[src/rtl/fp32_pkg.sv]
// Shared FP32 constants, field slices, operand classification and the
// divider state encoding. The FP32 multiplier is expected to move onto it too.
package fp32_pkg;

  localparam int          FP32_BIAS = 127;
  localparam int          EXP_MAX   = 255;
  localparam logic [31:0] QNAN      = 32'h7FC0_0000;

  localparam int SIGN_BIT = 31;
  localparam int EXP_MSB  = 30;
  localparam int EXP_LSB  = 23;
  localparam int MAN_MSB  = 22;
  localparam int MAN_LSB  = 0;

  typedef enum logic [1:0] {
    ST_IDLE,
    ST_DIVIDE,
    ST_NORMALIZE,
    ST_DONE
  } fpdiv_state_e;

  typedef struct packed {
    logic zero;
    logic inf;
    logic nan;
  } fp32_class_t;

  // Zero ignores the mantissa because subnormals are not supported.
  function automatic fp32_class_t fp32_classify(input logic [31:0] x);
    fp32_class_t c;
    logic [7:0]  e;
    logic [22:0] m;
    e      = x[EXP_MSB:EXP_LSB];
    m      = x[MAN_MSB:MAN_LSB];
    c.zero = (e == 8'd0);
    c.inf  = (e == 8'(EXP_MAX)) && (m == '0);
    c.nan  = (e == 8'(EXP_MAX)) && (m != '0);
    return c;
  endfunction

endpackage

[src/rtl/floatingpoint_divider_if.sv]
// Operand handshake and result bus of the FP32 divider.
interface floatingpoint_divider_if #(
  parameter int DATA_WIDTH = 32
);
  logic                  valid_i;
  logic                  ready_o;
  logic [DATA_WIDTH-1:0] dataA_i;
  logic [DATA_WIDTH-1:0] dataB_i;
  logic [DATA_WIDTH-1:0] data_o;
  logic                  valid_o;
  logic                  dbz_o;

  modport master (
    output valid_i, dataA_i, dataB_i,
    input  ready_o, data_o, valid_o, dbz_o
  );

  modport slave (
    input  valid_i, dataA_i, dataB_i,
    output ready_o, data_o, valid_o, dbz_o
  );
endinterface

[src/rtl/floatingpoint_divider_mant_iter.sv]
// Restoring mantissa divider: one quotient bit per clock, MSB first.
// Result q = floor((mant_a << 24) / mant_b), valid in the cycle after done_o.
module fp_div_mant_iter #(
  parameter int QBITS = 25
) (
  input  logic             clk_i,
  input  logic             rst_i,
  input  logic             start_i,
  input  logic [23:0]      mant_a_i,
  input  logic [23:0]      mant_b_i,
  output logic             done_o,
  output logic [QBITS-1:0] q_o
);
  localparam int CW = $clog2(QBITS);

  logic             busy_q, busy_d;
  logic [CW-1:0]    cnt_q, cnt_d;
  logic [24:0]      rem_q, rem_d;
  logic [23:0]      mant_b_q, mant_b_d;
  logic [QBITS-1:0] q_q, q_d;
  logic             ge;
  logic [24:0]      trial;

  assign q_o = q_q;

  // Compare/subtract first, then shift: the first step weighs bit QBITS-1,
  // so q carries the extra normalisation bit when mant_a >= mant_b.
  always_comb begin
    busy_d   = busy_q;
    cnt_d    = cnt_q;
    rem_d    = rem_q;
    mant_b_d = mant_b_q;
    q_d      = q_q;
    ge       = (rem_q >= {1'b0, mant_b_q});
    trial    = ge ? (rem_q - {1'b0, mant_b_q}) : rem_q;
    done_o   = busy_q && (cnt_q == CW'(QBITS - 1));
    if (start_i) begin
      busy_d   = 1'b1;
      cnt_d    = '0;
      rem_d    = {1'b0, mant_a_i};
      mant_b_d = mant_b_i;
      q_d      = '0;
    end else if (busy_q) begin
      q_d   = {q_q[QBITS-2:0], ge};
      rem_d = trial << 1;
      cnt_d = cnt_q + 1'b1;
      if (done_o) busy_d = 1'b0;
    end
  end

  // Iteration state; reset aborts any division in flight.
  always_ff @(posedge clk_i) begin
    if (rst_i) begin
      busy_q   <= 1'b0;
      cnt_q    <= '0;
      rem_q    <= '0;
      mant_b_q <= '0;
      q_q      <= '0;
    end else begin
      busy_q   <= busy_d;
      cnt_q    <= cnt_d;
      rem_q    <= rem_d;
      mant_b_q <= mant_b_d;
      q_q      <= q_q == q_d ? q_q : q_d;
    end
  end
endmodule

[src/rtl/floatingpoint_divider.sv]
// Iterative FP32 divider: data_o = dataA_i / dataB_i, truncating, no subnormals.
// Fixed 28-cycle cadence; special operands still run the full iteration.
module floatingpoint_divider
  import fp32_pkg::*;
#(
  parameter int DATA_WIDTH = 32,
  parameter int QBITS      = 25
) (
  input logic                    clk_i,
  input logic                    rst_i,
  floatingpoint_divider_if.slave bus
);
  fpdiv_state_e          state_q, state_d;
  logic [DATA_WIDTH-1:0] a_q, a_d, b_q, b_d;
  logic [DATA_WIDTH-1:0] data_q, data_d;
  logic                  dbz_q, dbz_d;
  logic                  valid_q, valid_d;

  logic                  start, it_done;
  logic [QBITS-1:0]      q;
  fp32_class_t           ca, cb;
  logic                  sign;
  logic signed [9:0]     e;
  logic [22:0]           man;
  logic [DATA_WIDTH-1:0] res;
  logic                  res_dbz;

  assign start       = (state_q == ST_IDLE) && bus.valid_i;
  assign bus.ready_o = (state_q == ST_IDLE);
  assign bus.data_o  = data_q;
  assign bus.dbz_o   = dbz_q;
  assign bus.valid_o = valid_q;

  fp_div_mant_iter #(.QBITS(QBITS)) u_iter (
    .clk_i    (clk_i),
    .rst_i    (rst_i),
    .start_i  (start),
    .mant_a_i ({1'b1, bus.dataA_i[MAN_MSB:MAN_LSB]}),
    .mant_b_i ({1'b1, bus.dataB_i[MAN_MSB:MAN_LSB]}),
    .done_o   (it_done),
    .q_o      (q)
  );

  // Classification, exponent arithmetic, normalisation and packing.
  always_comb begin
    ca   = fp32_classify(a_q);
    cb   = fp32_classify(b_q);
    sign = a_q[SIGN_BIT] ^ b_q[SIGN_BIT];
    e    = $signed({2'b00, a_q[EXP_MSB:EXP_LSB]}) - $signed({2'b00, b_q[EXP_MSB:EXP_LSB]})
         + (q[QBITS-1] ? 10'(FP32_BIAS) : 10'(FP32_BIAS - 1));
    man  = q[QBITS-1] ? q[23:1] : q[22:0];
    res_dbz = 1'b0;
    if (ca.nan || cb.nan || (ca.inf && cb.inf) || (ca.zero && cb.zero)) begin
      res = QNAN;
    end else if (cb.zero && !ca.inf) begin
      res     = {sign, 8'hFF, 23'd0};
      res_dbz = 1'b1;
    end else if (ca.inf || cb.zero) begin
      res = {sign, 8'hFF, 23'd0};
    end else if (ca.zero || cb.inf) begin
      res = {sign, 31'd0};
    end else if (e >= $signed(10'(EXP_MAX))) begin
      res = {sign, 8'hFF, 23'd0};
    end else if (e <= 10'sd0) begin
      res = {sign, 31'd0};
    end else begin
      res = {sign, e[7:0], man};
    end
  end

  // Sequencing: accept in IDLE, wait out the iteration, pack, pulse valid.
  always_comb begin
    state_d = state_q;
    a_d     = a_q;
    b_d     = b_q;
    data_d  = data_q;
    dbz_d   = dbz_q;
    valid_d = 1'b0;
    case (state_q)
      ST_IDLE: if (bus.valid_i) begin
        a_d     = bus.dataA_i;
        b_d     = bus.dataB_i;
        state_d = ST_DIVIDE;
      end
      ST_DIVIDE: if (it_done) state_d = ST_NORMALIZE;
      ST_NORMALIZE: begin
        data_d  = res;
        dbz_d   = res_dbz;
        valid_d = 1'b1;
        state_d = ST_DONE;
      end
      ST_DONE: state_d = ST_IDLE;
      default: state_d = ST_IDLE;
    endcase
  end

  // State and output registers; reset wins over a simultaneous valid_i.
  always_ff @(posedge clk_i) begin
    if (rst_i) begin
      state_q <= ST_IDLE;
      a_q     <= '0;
      b_q     <= '0;
      data_q  <= '0;
      dbz_q   <= 1'b0;
      valid_q <= 1'b0;
    end else begin
      state_q <= state_d;
      a_q     <= a_d;
      b_q     <= b_d;
      data_q  <= data_d;
      dbz_q   <= dbz_d;
      valid_q <= valid_d;
    end
  end
endmodule

[src/flat_wrapper.sv]
// flat-port wrapper written by rule: the top's interface ports become plain ports
module floatingpoint_divider_flat import fp32_pkg::*;
#(
  parameter int DATA_WIDTH = 32,
  parameter int QBITS      = 25
)
  (clk_i, rst_i, bus_valid_i, bus_dataA_i, bus_dataB_i, bus_ready_o, bus_data_o, bus_valid_o, bus_dbz_o);
  floatingpoint_divider_if #(.DATA_WIDTH(DATA_WIDTH)) bus_i ();
  input logic clk_i;
  input logic rst_i;
  input wire logic [$bits(bus_i.valid_i)-1:0] bus_valid_i;
  input wire logic [$bits(bus_i.dataA_i)-1:0] bus_dataA_i;
  input wire logic [$bits(bus_i.dataB_i)-1:0] bus_dataB_i;
  output wire logic [$bits(bus_i.ready_o)-1:0] bus_ready_o;
  output wire logic [$bits(bus_i.data_o)-1:0] bus_data_o;
  output wire logic [$bits(bus_i.valid_o)-1:0] bus_valid_o;
  output wire logic [$bits(bus_i.dbz_o)-1:0] bus_dbz_o;
  assign bus_i.valid_i = bus_valid_i;
  assign bus_i.dataA_i = bus_dataA_i;
  assign bus_i.dataB_i = bus_dataB_i;
  assign bus_ready_o = bus_i.ready_o;
  assign bus_data_o = bus_i.data_o;
  assign bus_valid_o = bus_i.valid_o;
  assign bus_dbz_o = bus_i.dbz_o;
  floatingpoint_divider #(.DATA_WIDTH(DATA_WIDTH), .QBITS(QBITS)) u_core (.clk_i(clk_i), .rst_i(rst_i), .bus(bus_i));
endmodule
[config.mk]
export PLATFORM = asap7
export DESIGN_NAME = floatingpoint_divider_flat
export DESIGN_NICKNAME = d
export VERILOG_FILES = /design/src/rtl/fp32_pkg.sv /design/src/rtl/floatingpoint_divider_if.sv /design/src/rtl/floatingpoint_divider_mant_iter.sv /design/src/rtl/floatingpoint_divider.sv /design/src/flat_wrapper.sv
export SDC_FILE = /design/constraint.sdc
export NUM_CORES = 1
export LEC_CHECK = 0
export BUFFER_PORTS_ARGS = -buffer_cell BUFx4_ASAP7_75t_R
export CORE_MARGIN = 2
export CORE_UTILIZATION = 40
export CORNER = BC
export DETAILED_ROUTE_END_ITERATION = 8
export PLACE_DENSITY_LB_ADDON = 0.15
export SLEW_MARGIN = 25
export SYNTH_ARGS = -nofsm -noshare
export SYNTH_HDL_FRONTEND = slang
export SYNTH_SLANG_ARGS = --single-unit
[constraint.sdc]
# times in ps, capacitances in fF
create_clock -name clk_i -period 800 [get_ports clk_i]
set_input_delay 80 -clock clk_i [delete_from_list [all_inputs] [get_ports clk_i]]
set_output_delay 80 -clock clk_i [all_outputs]
set_load 2 [all_outputs]
Yosys cells after proc, flatten, opt, wreduce, memory -nomap -nowiden:

Cells that the tools add are included.

* bits in registers: 180
* input bits: 67
* output and inout bits: 35

* $add $sub $neg: 4
* magnitude comparators: 3
* equal/unequal tests: 9
* multiplexer cells: 22
* bitwise operators: 1
* reductions and logical operators: 26

Operators by type and width (count)
* $mux 31: 5
* $mux 24: 3
* $mux 25: 2
* $logic_not 23->1: 2
* $reduce_bool 23->1: 2
* $mux 32: 1
* $eq 25x25->1: 1
* $ge 25x24->1: 1
* $sub 24x24->24: 1
* $mux 23: 1
* $eq 8x8->1 const B: 2
* $logic_not 8->1: 2
* $add 10x10->10: 1
* $ge 10x9->1 const B: 1
* $le 10x1->1 const B: 1
* $logic_and 1x1->1: 9
* $sub 8x8->9: 1
* $pmux 2 s4: 1
* $mux 1: 7
* $add 5x1->5 const B: 1
* $eq 5x5->1 const B: 1
* $logic_or 1x1->1: 5
* $eq 2x2->1 const B: 2
* $mux 2: 2
* 9 further kinds: 10

Depth between registers and ports, before layout:

Gate-level depths: netlist of the first run.

* word-level depth: 9
* gate-level depth with buffers: 15

Modules after synthesis:

Synthesis of the first run repeated with hierarchy kept, for this count alone.

* cells, all modules: 1281
* area, all modules: 162.217 um^2

Modules (own cells, without submodules)
* fp_div_mant_iter: times used 1, cells each 716, area an instance 87.917 um^2, seq. area each 23.328 um^2
* floatingpoint_divider: times used 1, cells each 565, area an instance 74.300 um^2, seq. area each 29.160 um^2

Worst setup path before layout of the first run:

OpenSTA, ideal clock, no wires.

* path type: reg-to-reg
* start point: reg u_core.b_q[23]
* end point: reg u_core.data_q[2] (netlist: u_core.bus.data_o[2])
* setup time: 14.3 ps
* data arrival time: 305.0 ps
* required time: 785.7 ps
* setup slack: 480.7 ps
* stages on the path, launching flop included: 16
* path buffers: 2
* path through: DFFHQNx1 INVx2 NAND2x1 FAx1 INVx1 MAJx2 AO221x1 AND2x2 XNOR2x2 NAND2x1 OR3x1 AND4x1 OR5x1 BUFx6f BUFx12f OAI22x1

* longest elaborated chain between the ends: 9
* elaborated cells between the ends (all ways): 22

Ends and longest elaborated chain
* from (decl): line floatingpoint_divider.sv:14 `logic [DATA_WIDTH-1:0] a_q, a_d, b_q, b_d;`
* from (signal assigned): line floatingpoint_divider.sv:102 `b_q <= '0;`
* from (signal assigned): line floatingpoint_divider.sv:109 `b_q <= b_d;`
* $sub 8x8->9: line floatingpoint_divider.sv:49 `e = $signed({2'b00, a_q[EXP_MSB:EXP_LSB]}) - $signed({2'b00, b_q[EXP_MSB:EXP_LSB]})`
* $add 10x10->10: line floatingpoint_divider.sv:50 `+ (q[QBITS-1] ? 10'(FP32_BIAS) : 10'(FP32_BIAS - 1));`
* $le 10x1->1: line floatingpoint_divider.sv:64 `end else if (e <= 10'sd0) begin`
* $mux 31: line floatingpoint_divider.sv:64
* $mux 31: line floatingpoint_divider.sv:62 `end else if (e >= $signed(10'(EXP_MAX))) begin`
* $mux 31: line floatingpoint_divider.sv:60 `end else if (ca.zero || cb.inf) begin`
* $mux 31: line floatingpoint_divider.sv:58 `end else if (ca.inf || cb.zero) begin`
* $mux 31: line floatingpoint_divider.sv:55 `end else if (cb.zero && !ca.inf) begin`
* $mux 32 *: line floatingpoint_divider.sv:53 `if (ca.nan || cb.nan || (ca.inf && cb.inf) || (ca.zero && cb.zero)) begin`
* to (signal assigned): line floatingpoint_divider.sv:110 `data_q <= data_d;`
* to (decl): line floatingpoint_divider.sv:15 `logic [DATA_WIDTH-1:0] data_q, data_d;`

Every way passes the cells marked *; elsewhere a longest branch is shown, timed or not.
A chain may end at the register's enable or synchronous reset.

Final worst setup path of the first run:

* start point: reg u_core.state_q[0]
* end point: reg u_core.u_iter.q_q[5] (netlist: u_core.u_iter.q_o[5])

* longest elaborated chain between the ends: 4

Ends and longest elaborated chain
* from (decl): line floatingpoint_divider.sv:13 `fpdiv_state_e state_q, state_d;`
* from (signal assigned): line floatingpoint_divider.sv:107 `state_q <= state_d;`
* $logic_not 2->1 *: line floatingpoint_divider.sv:28 `assign start = (state_q == ST_IDLE) && bus.valid_i;`
* $logic_and 1x1->1 *: line floatingpoint_divider.sv:28
* $mux 25 *: line floatingpoint_divider_mant_iter.sv:37 `if (start_i) begin`
* $eq 25x25->1: line floatingpoint_divider_mant_iter.sv:64 `q_q <= q_q == q_d ? q_q : q_d;`
* to (signal assigned): line floatingpoint_divider_mant_iter.sv:64
* to (decl): line floatingpoint_divider_mant_iter.sv:20 `logic [QBITS-1:0] q_q, q_d;`

Marked as above.

==> results of run 1 <==
layer usage:
layer / wire, microns / global-route usage / share of wire
M5: 74 / 0.0164 / 0.023
M4: 220 / 0.0222 / 0.068
M6: 0 / 0 / 0
M2: 1410 / 0.175 / 0.44
M3: 1530 / 0.139 / 0.47
M7: 0 / 0 / 0
synth_stat cells, drive strengths merged, types with 2 or more instances:
| master | n |
|---|---|
| AOI211 | 4 |
| FA | 2 |
| OR5 | 3 |
| AOI21 | 33 |
| AND2 | 58 |
| OR2 | 47 |
| AND4 | 24 |
| AO32 | 7 |
| XOR2 | 4 |
| BUF | 85 |
| AO22 | 19 |
| OR4 | 8 |
| AO21 | 81 |
| OA31 | 3 |
| AND3 | 27 |
| OA21 | 27 |
| AND5 | 12 |
| NOR2 | 28 |
| XNOR2 | 64 |
| OAI22 | 50 |
| OAI21 | 32 |
| MAJ | 16 |
| AOI22 | 3 |
| DFFHQN | 157 |
| AOI221 | 4 |
| NAND2 | 82 |
| AO221 | 14 |
| OA211 | 85 |
| NAND3 | 3 |
| INV | 136 |
| OR3 | 24 |
| AO31 | 6 |
state kept, by name, summed over array words and instances (netlist names):
name / count
u_core.bus.data_o: 32
u_core.b_q: 9
u_core.u_iter.mant_b_q: 24
u_core.u_iter.q_o: 25
u_core.u_iter.cnt_q: 5
u_core.u_iter.rem_q: 25
u_core.bus.valid_o: 1
u_core.state_q: 2
u_core.bus.dbz_o: 1
u_core.a_q: 32
u_core.u_iter.busy_q: 1
worst min path at each step:
stage	startpoint	to	slack, ps	cells after the start
final	u_core.bus.data_o[4]	u_core.bus.data_o[4]	35	1
after global routing	bus_dataA_i[15]	u_core.a_q[15]	31	3
after CTS	bus_dataA_i[15]	u_core.a_q[15]	33	3
after detailed placement	u_core.bus.dbz_o	u_core.bus.dbz_o	35	1
after global placement	u_core.bus.dbz_o	u_core.bus.dbz_o	35	1
after floorplan	u_core.a_q[12]	u_core.a_q[12]	34	1
logic make-up (layout without fill, tap and decap cells):
group | count (synthesis) | in the layout | synth area share
AO/OA/AOI/OAI | 370 | 370 | 0.304
buffers and inverters | 221 | 275 | 0.0899
AND/OR/NAND/NOR | 317 | 317 | 0.200
adder cells (fa/ha/maj) | 18 | 18 | 0.0172
XOR/XNOR | 68 | 68 | 0.0753
flip-flops | 157 | 157 | 0.314
power by group:
part / switching [W] / internal [W]
logic: 0.000157 / 0.000186
registers: 0.0000229 / 0.000318
clock network: 0.000128 / 0.000197
area by class of cell:
type / instances / area, sq um / area share
clock buffer: 26 / 5.44 / 0.0338
clock inverter: 6 / 1.06 / 0.00661
inverter: 136 / 6.02 / 0.0374
multi-input combinational: 773 / 87.0 / 0.541
sequential: 157 / 45.8 / 0.284
tap: 140 / 4.08 / 0.0254
timing repair buffer: 107 / 11.6 / 0.0720
layout by cell type (no fill, tap or decap), types with 16 or more instances in the layout:
| cell | n |
|---|---|
| AND2x2 | 55 |
| AND3x1 | 27 |
| AND4x1 | 22 |
| AO21x1 | 78 |
| AO22x1 | 18 |
| AOI21x1 | 33 |
| BUFx10 | 16 |
| BUFx4 | 102 |
| DFFHQNx1 | 157 |
| INVx1 | 131 |
| MAJx2 | 16 |
| NAND2x1 | 81 |
| NOR2x1 | 28 |
| OA211x2 | 85 |
| OA21x2 | 27 |
| OAI21x1 | 32 |
| OAI22x1 | 50 |
| OR2x2 | 47 |
| OR3x1 | 24 |
| XNOR2x2 | 59 |
stage by stage:
stage	hold slack (ps)	total power, W	setup WS (ps)	utilization
after global placement	35.1	0.000691	355	0.427
final	35.3	0.00101	353	0.448
after detailed placement	35.3	0.000691	351	0.427
after floorplan	34.0	0.000654	481	-
after CTS	32.7	0.00101	373	0.446
after global routing	31.1	0.00104	345	0.448
worst max-delay path, delay by kind of cell (launching register included):
| family | cells | cell delay, ps |
|---|---|---|
| compound gates | 1 | 27 |
| buf+inv | 1 | 44 |
| flops | 1 | 63 |
| simple gates | 7 | 255 |
==> impl_metrics.py, run 1 <==
metrics = {
    "timing": {
        "tightest_slew_ps": 232,
        "rsz0062_at_grt": "false",
        "finalSetupViolCount": 0,
        "post-route-period-util": 0.558,
        "drv_slew": 0,
        "period_needed_ps": 447,
        "final.setup.tns_ps": 0,
        "fin_worst_skew_ps": 4.55,
        "timing.fmax_ghz": 2.24,
        "finalHoldViolCount": 0,
        "slew_headroom": 0.276,
    },
    "yosys": {
        "netlist_instances": 1151,
        "syn_nets": 1220,
        "synth_top_area_frac": 0.314,
        "synth.area.top_cells": "DFFHQNx1, OA211x2, XNOR2x2",
        "yosysTopAreaCell": "DFFHQNx1",
        "seq_area_frac_synth": 0.314,
        "synth.distinct_cells": 45,
        "synth_warnings": 1,
        "synth_top_flop_cell": "DFFHQNx1",
        "async_reset_ff_frac": 0,
        "synth_area_sq_um": 146,
        "yosys_register_bits": 157,
        "synth_area_per_cell_sq_um": 0.127,
    },
    "setup_path": {
        "cp.arrival_ps": 495,
        "slowest_delay_ps": 82,
        "crit_end": "u_core.u_iter.q_o[5]",
        "crit_required_ps": 849,
        "r2r_end": "u_core.u_iter.q_o[5]",
        "crit_type": "reg2reg",
        "crit_slowest_cell": "OR3x1",
        "path_cells": "AND3x1 > BUFx3 > NOR2x1 > NAND2x1 > AND5x1 > AND3x1 > NAND3x1 > OR3x1 > OAI22x1",
        "reg2reg_slack_ps": 353,
        "startpoint": "u_core.state_q[0]",
        "cp_common_cell": "AND3x1",
        "critical_path.max_fanout": 58,
        "end_kind": "flop",
        "r2r_cells": 9,
        "worstSetupStartpointType": "flop",
        "timing.rr.start": "u_core.state_q[0]",
    },
    "power_and_ir_drop": {
        "peakVddDrop_uv": 1800,
        "power.density_nw_per_um2": 6260,
        "p_leak_nw": 107,
    },
    "clock_tree": {
        "ctsHtreeMaxLevel": 4,
        "post-cts-setup-buffer-count": 0,
        "tritoncts": "built",
        "cts-buffers-inserted": 17,
        "clock_latency_ps": 65,
        "root_buffer": "BUFx4",
        "postCtsHoldBufs": 0,
        "cts_resized": 0,
        "clk_pin_slew_worst_paths_ps": 13,
        "cts_sinks": 157,
        "cts_buffer_depth": 2,
    },
    "floorplan": {
        "die_w_microns": 23.1,
        "dieArea_sq_um": 533,
        "die_y_microns": 23.1,
        "core_sq_um": 359,
        "rows": 70,
        "io_pins": 102,
        "start_util": 0.406,
    },
    "placement": {
        "gp_congestion": 0.554,
        "place.detailed.hpwl_microns": 2400,
        "dpl.cell_count": 1310,
        "io_buffer_count": 101,
        "placed_cell_area_sq_um": 154,
    },
    "run": {
        "cap_violations": 0,
    },
    "cells_and_area": {
        "instances_no_fill": 1345,
        "antenna_cells": 0,
        "drive_gt1_frac": 0.380,
        "area_growth_pct": 10.4,
        "fin_nets": 1261,
        "fill_cells": 1856,
        "final_cell_area_sq_um": 161,
    },
    "hold_path": {
        "hold_class": "reg2reg",
    },
    "drt": {
        "route.vias.total": 10300,
        "routed_wl_microns": 3240,
        "drt_iter0_markers": 226,
        "routed_via_density": 7.66,
        "post-route-drc-count": 0,
        "drt-wirelength-per-cell_microns": 2.41,
        "postRouteAntennaNets": 0,
        "firstDrtPassIters": 4,
    },
    "global_routing": {
        "grt_pass1_vias": 9457,
        "grt.overflow.total": 0,
        "grt_max_degree": 109,
        "grt_first_pass_wirelength_microns": 5020,
        "grt_use_total": 0.0725,
    },
    "outcome": {
        "status": "finished clean",
    },
}
Note: power is estimated with default switching activity, not from simulation.
==> run 2, diff against run 1 <==
--- a/config.mk
+++ b/config.mk
@@ -5,6 +5,7 @@
 export SDC_FILE = /design/constraint.sdc
 export NUM_CORES = 1
 export LEC_CHECK = 0
+export ABC_AREA = 1
 export BUFFER_PORTS_ARGS = -buffer_cell BUFx4_ASAP7_75t_R
 export CORE_MARGIN = 2
 export CORE_UTILIZATION = 40
==> constraint.sdc (replaced) <==
# times in ps, capacitances in fF
create_clock -name clk_i -period 400 [get_ports clk_i]
set_input_delay 40 -clock clk_i [delete_from_list [all_inputs] [get_ports clk_i]]
set_output_delay 40 -clock clk_i [all_outputs]
set_load 2 [all_outputs]
==> impl_metrics.py, run 2 <==
metrics = {
    "outcome": {
        "status": "finished clean",
    },
    "yosys": {
        "synth_area_per_cell_sq_um": 0.122,
        "synth_xor_area_frac": 0.0672,
        "synth_comb_area_leader": "compound AO/OA/AOI/OAI gates",
        "synth_most_common_cell": "INVx1",
        "syn_nets": 1252,
        "synth_compound_area_frac": 0.311,
        "synth_area_sq_um": 144,
        "synth_common_cells": "INVx1, DFFHQNx1, AOI21x1",
        "async_reset_ff_frac": 0,
        "synth_top_flop_cell": "DFFHQNx1",
        "netlist_instances": 1183,
        "synthSimpleGateAreaFrac": 0.198,
        "seq_area_frac_synth": 0.317,
        "synth_top_area_frac": 0.317,
        "yosys_register_bits": 157,
        "yosysTopAreaCell": "DFFHQNx1",
        "synth.area.top_cells": "DFFHQNx1, AOI21x1, OA21x2",
        "synth_warnings": 1,
        "synth.distinct_cells": 41,
        "yosys.area_share.adder": 0.00828,
    },
    "drt": {
        "postRouteAntennaNets": 0,
        "firstDrtPassIters": 2,
        "drt-wirelength-per-cell_microns": 2.12,
        "drt_iter0_markers": 140,
        "post-route-drc-count": 0,
        "route.vias.total": 9998,
        "routed_via_density": 6.89,
        "routed_wl_microns": 3080,
    },
    "global_routing": {
        "grt_max_degree": 75,
        "grt_first_pass_wirelength_microns": 4850,
        "grt_use_total": 0.0706,
        "grt_pass1_vias": 9214,
        "grt.overflow.total": 0,
    },
    "run": {
        "cap_violations": 0,
    },
    "cells_and_area": {
        "antenna_cells": 0,
        "fin_nets": 1370,
        "layout_commonest_cell": "INVx1",
        "drive_gt1_frac": 0.332,
        "instances_no_fill": 1452,
        "area_growth_pct": 14.3,
        "multi_input_area_sq_um": 84.5,
        "final_core_util": 0.468,
        "fill_cells": 1898,
        "final_cell_mix": "INVx1, DFFHQNx1, AOI21x1",
        "ff_latch_area_sq_um": 45.8,
    },
    "placement": {
        "gp_congestion": 0.571,
        "dpl.cell_count": 1378,
        "place.detailed.hpwl_microns": 2340,
        "io_buffer_count": 101,
    },
    "timing": {
        "slew_headroom": 0.471,
        "post-route-period-util": 0.865,
        "fin_worst_skew_ps": 5.58,
        "period_needed_ps": 346,
        "holdWs_ps": 5.68,
        "final.setup.tns_ps": 0,
        "tightest_slew_ps": 169,
        "timing.fmax_ghz": 2.89,
        "finalSetupViolCount": 0,
        "rsz0062_at_grt": "false",
        "finalHoldViolCount": 0,
        "drv_slew": 0,
    },
    "power_and_ir_drop": {
        "p_leak_nw": 105,
        "power.density_nw_per_um2": 15200,
        "peakVddDrop_uv": 3780,
        "power_w": 0.00250,
    },
    "clock_tree": {
        "postCtsHoldBufs": 42,
        "root_buffer": "BUFx4",
        "clk_pin_slew_worst_paths_ps": 14,
        "cts_buffer_depth": 2,
        "post-cts-setup-buffer-count": 0,
        "cts_sinks": 157,
        "clock_latency_ps": 66,
        "tritoncts": "built",
        "cts-buffers-inserted": 17,
        "ctsHtreeMaxLevel": 4,
        "cts_resized": 0,
    },
    "setup_path": {
        "critical_path.max_fanout": 12,
        "end_kind": "flop",
        "crit_required_ps": 449,
        "cp.arrival_ps": 395,
        "worstSetupStartpointType": "flop",
        "crit_type": "reg2reg",
    },
    "floorplan": {
        "die_y_microns": 23.0,
        "core_sq_um": 352,
        "rows": 69,
        "io_pins": 102,
        "die_w_microns": 23.0,
        "dieArea_sq_um": 529,
        "start_util": 0.410,
    },
    "hold_path": {
        "hold_class": "in2reg",
    },
}
run 2: logic make-up after synthesis:
group                    after synthesis
AND/OR/NAND/NOR                      301
adder cells (fa/ha/maj)                8
AO/OA/AOI/OAI                        399
buffers and inverters                258
flip-flops                           157
XOR/XNOR                              60
run 2: final cells by class:
type	count	share of cell area
clock inverters	2	0.00115
flip-flops and latches	157	0.278
repair buffers	158	0.0897
inverters	199	0.0545
clock buffers	30	0.0404
multi-input cells	768	0.512
well taps	138	0.0244
run 2: final timing paths:
path	start	endpoint	slack (ps)	cells after the start
setup / recovery	u_core.a_q[23]	u_core.bus.data_o[18]	54	14
hold / removal	bus_dataB_i[2]	u_core.u_iter.mant_b_q[2]	6	3
setup reg to reg	u_core.a_q[23]	u_core.bus.data_o[18]	54	14
hold reg to reg	u_core.a_q[10]	u_core.a_q[10]	36	1
run 2: power by group:
| group | internal, W | leakage [nW] | switching, W | total, W |
|---|---|---|---|---|
| clock | 0.000474 | 6.58 | 0.000245 | 0.000719 |
| sequential | 0.000664 | 25.6 | 0.0000626 | 0.000727 |
| combinational | 0.000460 | 72.9 | 0.000599 | 0.00106 |
| total | 0.00160 | 105 | 0.000906 | 0.00250 |
run 2: per-layer routing:
metal	global-route usage	routed length, microns	vias up
M7	0	0	-
M6	0	0	0
M5	0.0174	76	0
M4	0.0178	158	79
M3	0.139	1470	331
M2	0.168	1380	5469
M1	-	-	4119
run 2: per-stage QoR:
step	worst slack, ps	cell area [sq um]
floorplan	101	144
finish	53.8	165
global route	43.4	165
global placement	60.3	155
detailed placement	58.3	155
CTS	57.1	165
run 2: worst max-delay path, cell delays in order (launching register included):
cell and delay [ps]:
DFFHQNx1 53, NAND2x2 20, FAx1 65, NAND2x2 24, INVx2 11, NAND2x2 12
AOI21x1 11, NAND2x2 14, OAI21x1 11, NAND2x1 11, NOR2x1 14, NOR2x2 13
NAND2x2 21, BUFx3 29, OAI22x1 10
==> run 3, diff against run 2 <==
--- a/config.mk
+++ b/config.mk
@@ -5,7 +5,6 @@
 export SDC_FILE = /design/constraint.sdc
 export NUM_CORES = 1
 export LEC_CHECK = 0
-export ABC_AREA = 1
 export BUFFER_PORTS_ARGS = -buffer_cell BUFx4_ASAP7_75t_R
 export CORE_MARGIN = 2
 export CORE_UTILIZATION = 40
==> impl_metrics.py, run 3 (synthesis gave the netlist of run 1 again) <==
metrics = {
    "setup_path": {
        "critical_path.max_fanout": 22,
        "crit_required_ps": 450,
        "worstSetupStartpointType": "flop",
        "r2r_cells": 14,
        "cp.arrival_ps": 402,
        "end_kind": "flop",
        "crit_type": "reg2reg",
    },
    "hold_path": {
        "min_path_cells": 4,
        "hold_class": "in2reg",
    },
    "power_and_ir_drop": {
        "switching_share": 0.296,
        "peakVddDrop_uv": 3700,
        "power_w": 0.00205,
        "p_switching_w": 0.000606,
        "p_leak_nw": 109,
        "p_int_w": 0.00144,
        "pwr-share-seq": 0.333,
        "p_clk_frac": 0.327,
        "power.density_nw_per_um2": 12400,
        "combPwrFrac": 0.340,
    },
    "floorplan": {
        "die_y_microns": 23.1,
        "dieArea_sq_um": 533,
        "start_util": 0.406,
        "core_sq_um": 359,
        "rows": 70,
        "io_pins": 102,
        "die_w_microns": 23.1,
    },
    "drt": {
        "routed_wl_microns": 3270,
        "post-route-drc-count": 0,
        "route.vias.total": 10600,
        "drt_iter0_markers": 255,
        "drt-wirelength-per-cell_microns": 2.32,
        "postRouteAntennaNets": 0,
        "firstDrtPassIters": 4,
        "routed_via_density": 7.48,
    },
    "outcome": {
        "status": "finished clean",
    },
    "cells_and_area": {
        "fin_nets": 1327,
        "antenna_cells": 0,
        "final_cell_mix": "DFFHQNx1, INVx1, BUFx4",
        "layout_commonest_cell": "DFFHQNx1",
        "area_growth_pct": 13.1,
        "drive_gt1_frac": 0.412,
    },
    "timing": {
        "drv_slew": 0,
        "timing.fmax_ghz": 2.84,
        "slew_headroom": 0.243,
        "fin_worst_skew_ps": 4.31,
        "post-route-period-util": 0.879,
        "tightest_slew_ps": 242,
        "finalSetupViolCount": 0,
        "rsz0062_at_grt": "false",
        "final.setup.tns_ps": 0,
        "period_needed_ps": 352,
        "finalHoldViolCount": 0,
    },
    "global_routing": {
        "grt_busiest_layer": "M2",
        "m4_usage": 0.0209,
        "grt_first_pass_wirelength_microns": 5160,
        "m3_usage": 0.148,
        "grt_pass1_vias": 9845,
        "grt_use_total": 0.0741,
        "m2_usage": 0.175,
        "grt.overflow.total": 0,
        "grt_max_degree": 101,
    },
    "clock_tree": {
        "post-cts-setup-buffer-count": 0,
        "cts_sinks": 157,
        "root_buffer": "BUFx4",
        "ctsHtreeMaxLevel": 4,
        "clock_latency_ps": 65,
        "cts-buffers-inserted": 17,
        "cts_resized": 0,
        "cts_buffer_depth": 2,
        "tritoncts": "built",
        "clk_pin_slew_worst_paths_ps": 13,
    },
    "placement": {
        "gp_congestion": 0.563,
        "place.detailed.hpwl_microns": 2430,
        "io_buffer_count": 101,
    },
    "run": {
        "cap_violations": 0,
    },
}
[run 3: metal layers]
layer,wire length [microns],vias up
M4,206,71
M2,1410,5857
M1,-,4221
M3,1590,412
M7,0,-
M6,0,0
M5,66,0
[run 3: final timing paths]
| kind | to | slack [ps] | startpoint |
|---|---|---|---|
| setup / recovery | u_core.bus.data_o[7] | 48 | u_core.b_q[23] |
| hold / removal | u_core.u_iter.rem_q[22] | 7 | bus_dataA_i[22] |
| setup reg to reg | u_core.bus.data_o[7] | 48 | u_core.b_q[23] |
| hold reg to reg | u_core.a_q[3] | 36 | u_core.a_q[3] |
[run 3: cell type report]
type                    instances  area, sq um
multi-input cells             773         87.0
flip-flops and latches        157         45.8
clock inverters                 4        0.350
inverters                     136         6.02
well taps                     140         4.08
fillers                      1867          194
repair buffers                173         15.8
clock buffers                  28         5.95
[run 3: critical path: stages, from the launching register on]
cell	delay (ps)
DFFHQNx1	47
INVx2	12
NAND2x1	10
FAx1	23
INVx1	11
MAJx2	23
AO221x1	27
AND2x2	19
XNOR2x2	25
NAND2x1	10
OR3x1	21
AND4x1	15
OR5x1	33
BUFx3	30
OAI22x1	18
[run 3: through the flow]
stage | worst slack [ps] | cells | cell area [sq um] | hold WS (ps) | utilization
finish | 48.4 | 1411 | 165 | 7.45 | 0.459
global route | 35.2 | 1411 | 165 | 4.20 | 0.459
CTS | 52.0 | 1408 | 165 | 0.103 | 0.459
detailed placement | 57.3 | 1319 | 154 | 35.5 | 0.430
global placement | 61.6 | 1319 | 154 | 35.2 | 0.430
floorplan | 80.7 | 1151 | 146 | 34.0 | -
[run 3: power groups by stage]
stage	combinational (W)	sequential (W)	clock [W]
global route	0.000727	0.000684	0.000695
finish	0.000696	0.000682	0.000668
CTS	0.000695	0.000682	0.000678
detailed placement	0.000681	0.000700	0
global placement	0.000681	0.000700	0
floorplan	0.000621	0.000686	0
[run 3: what timing repair did]
item	in CTS	in global routing
endpoints found under the setup margin	0	0
hold endpoints to repair	69	3
hold buffers	57	3
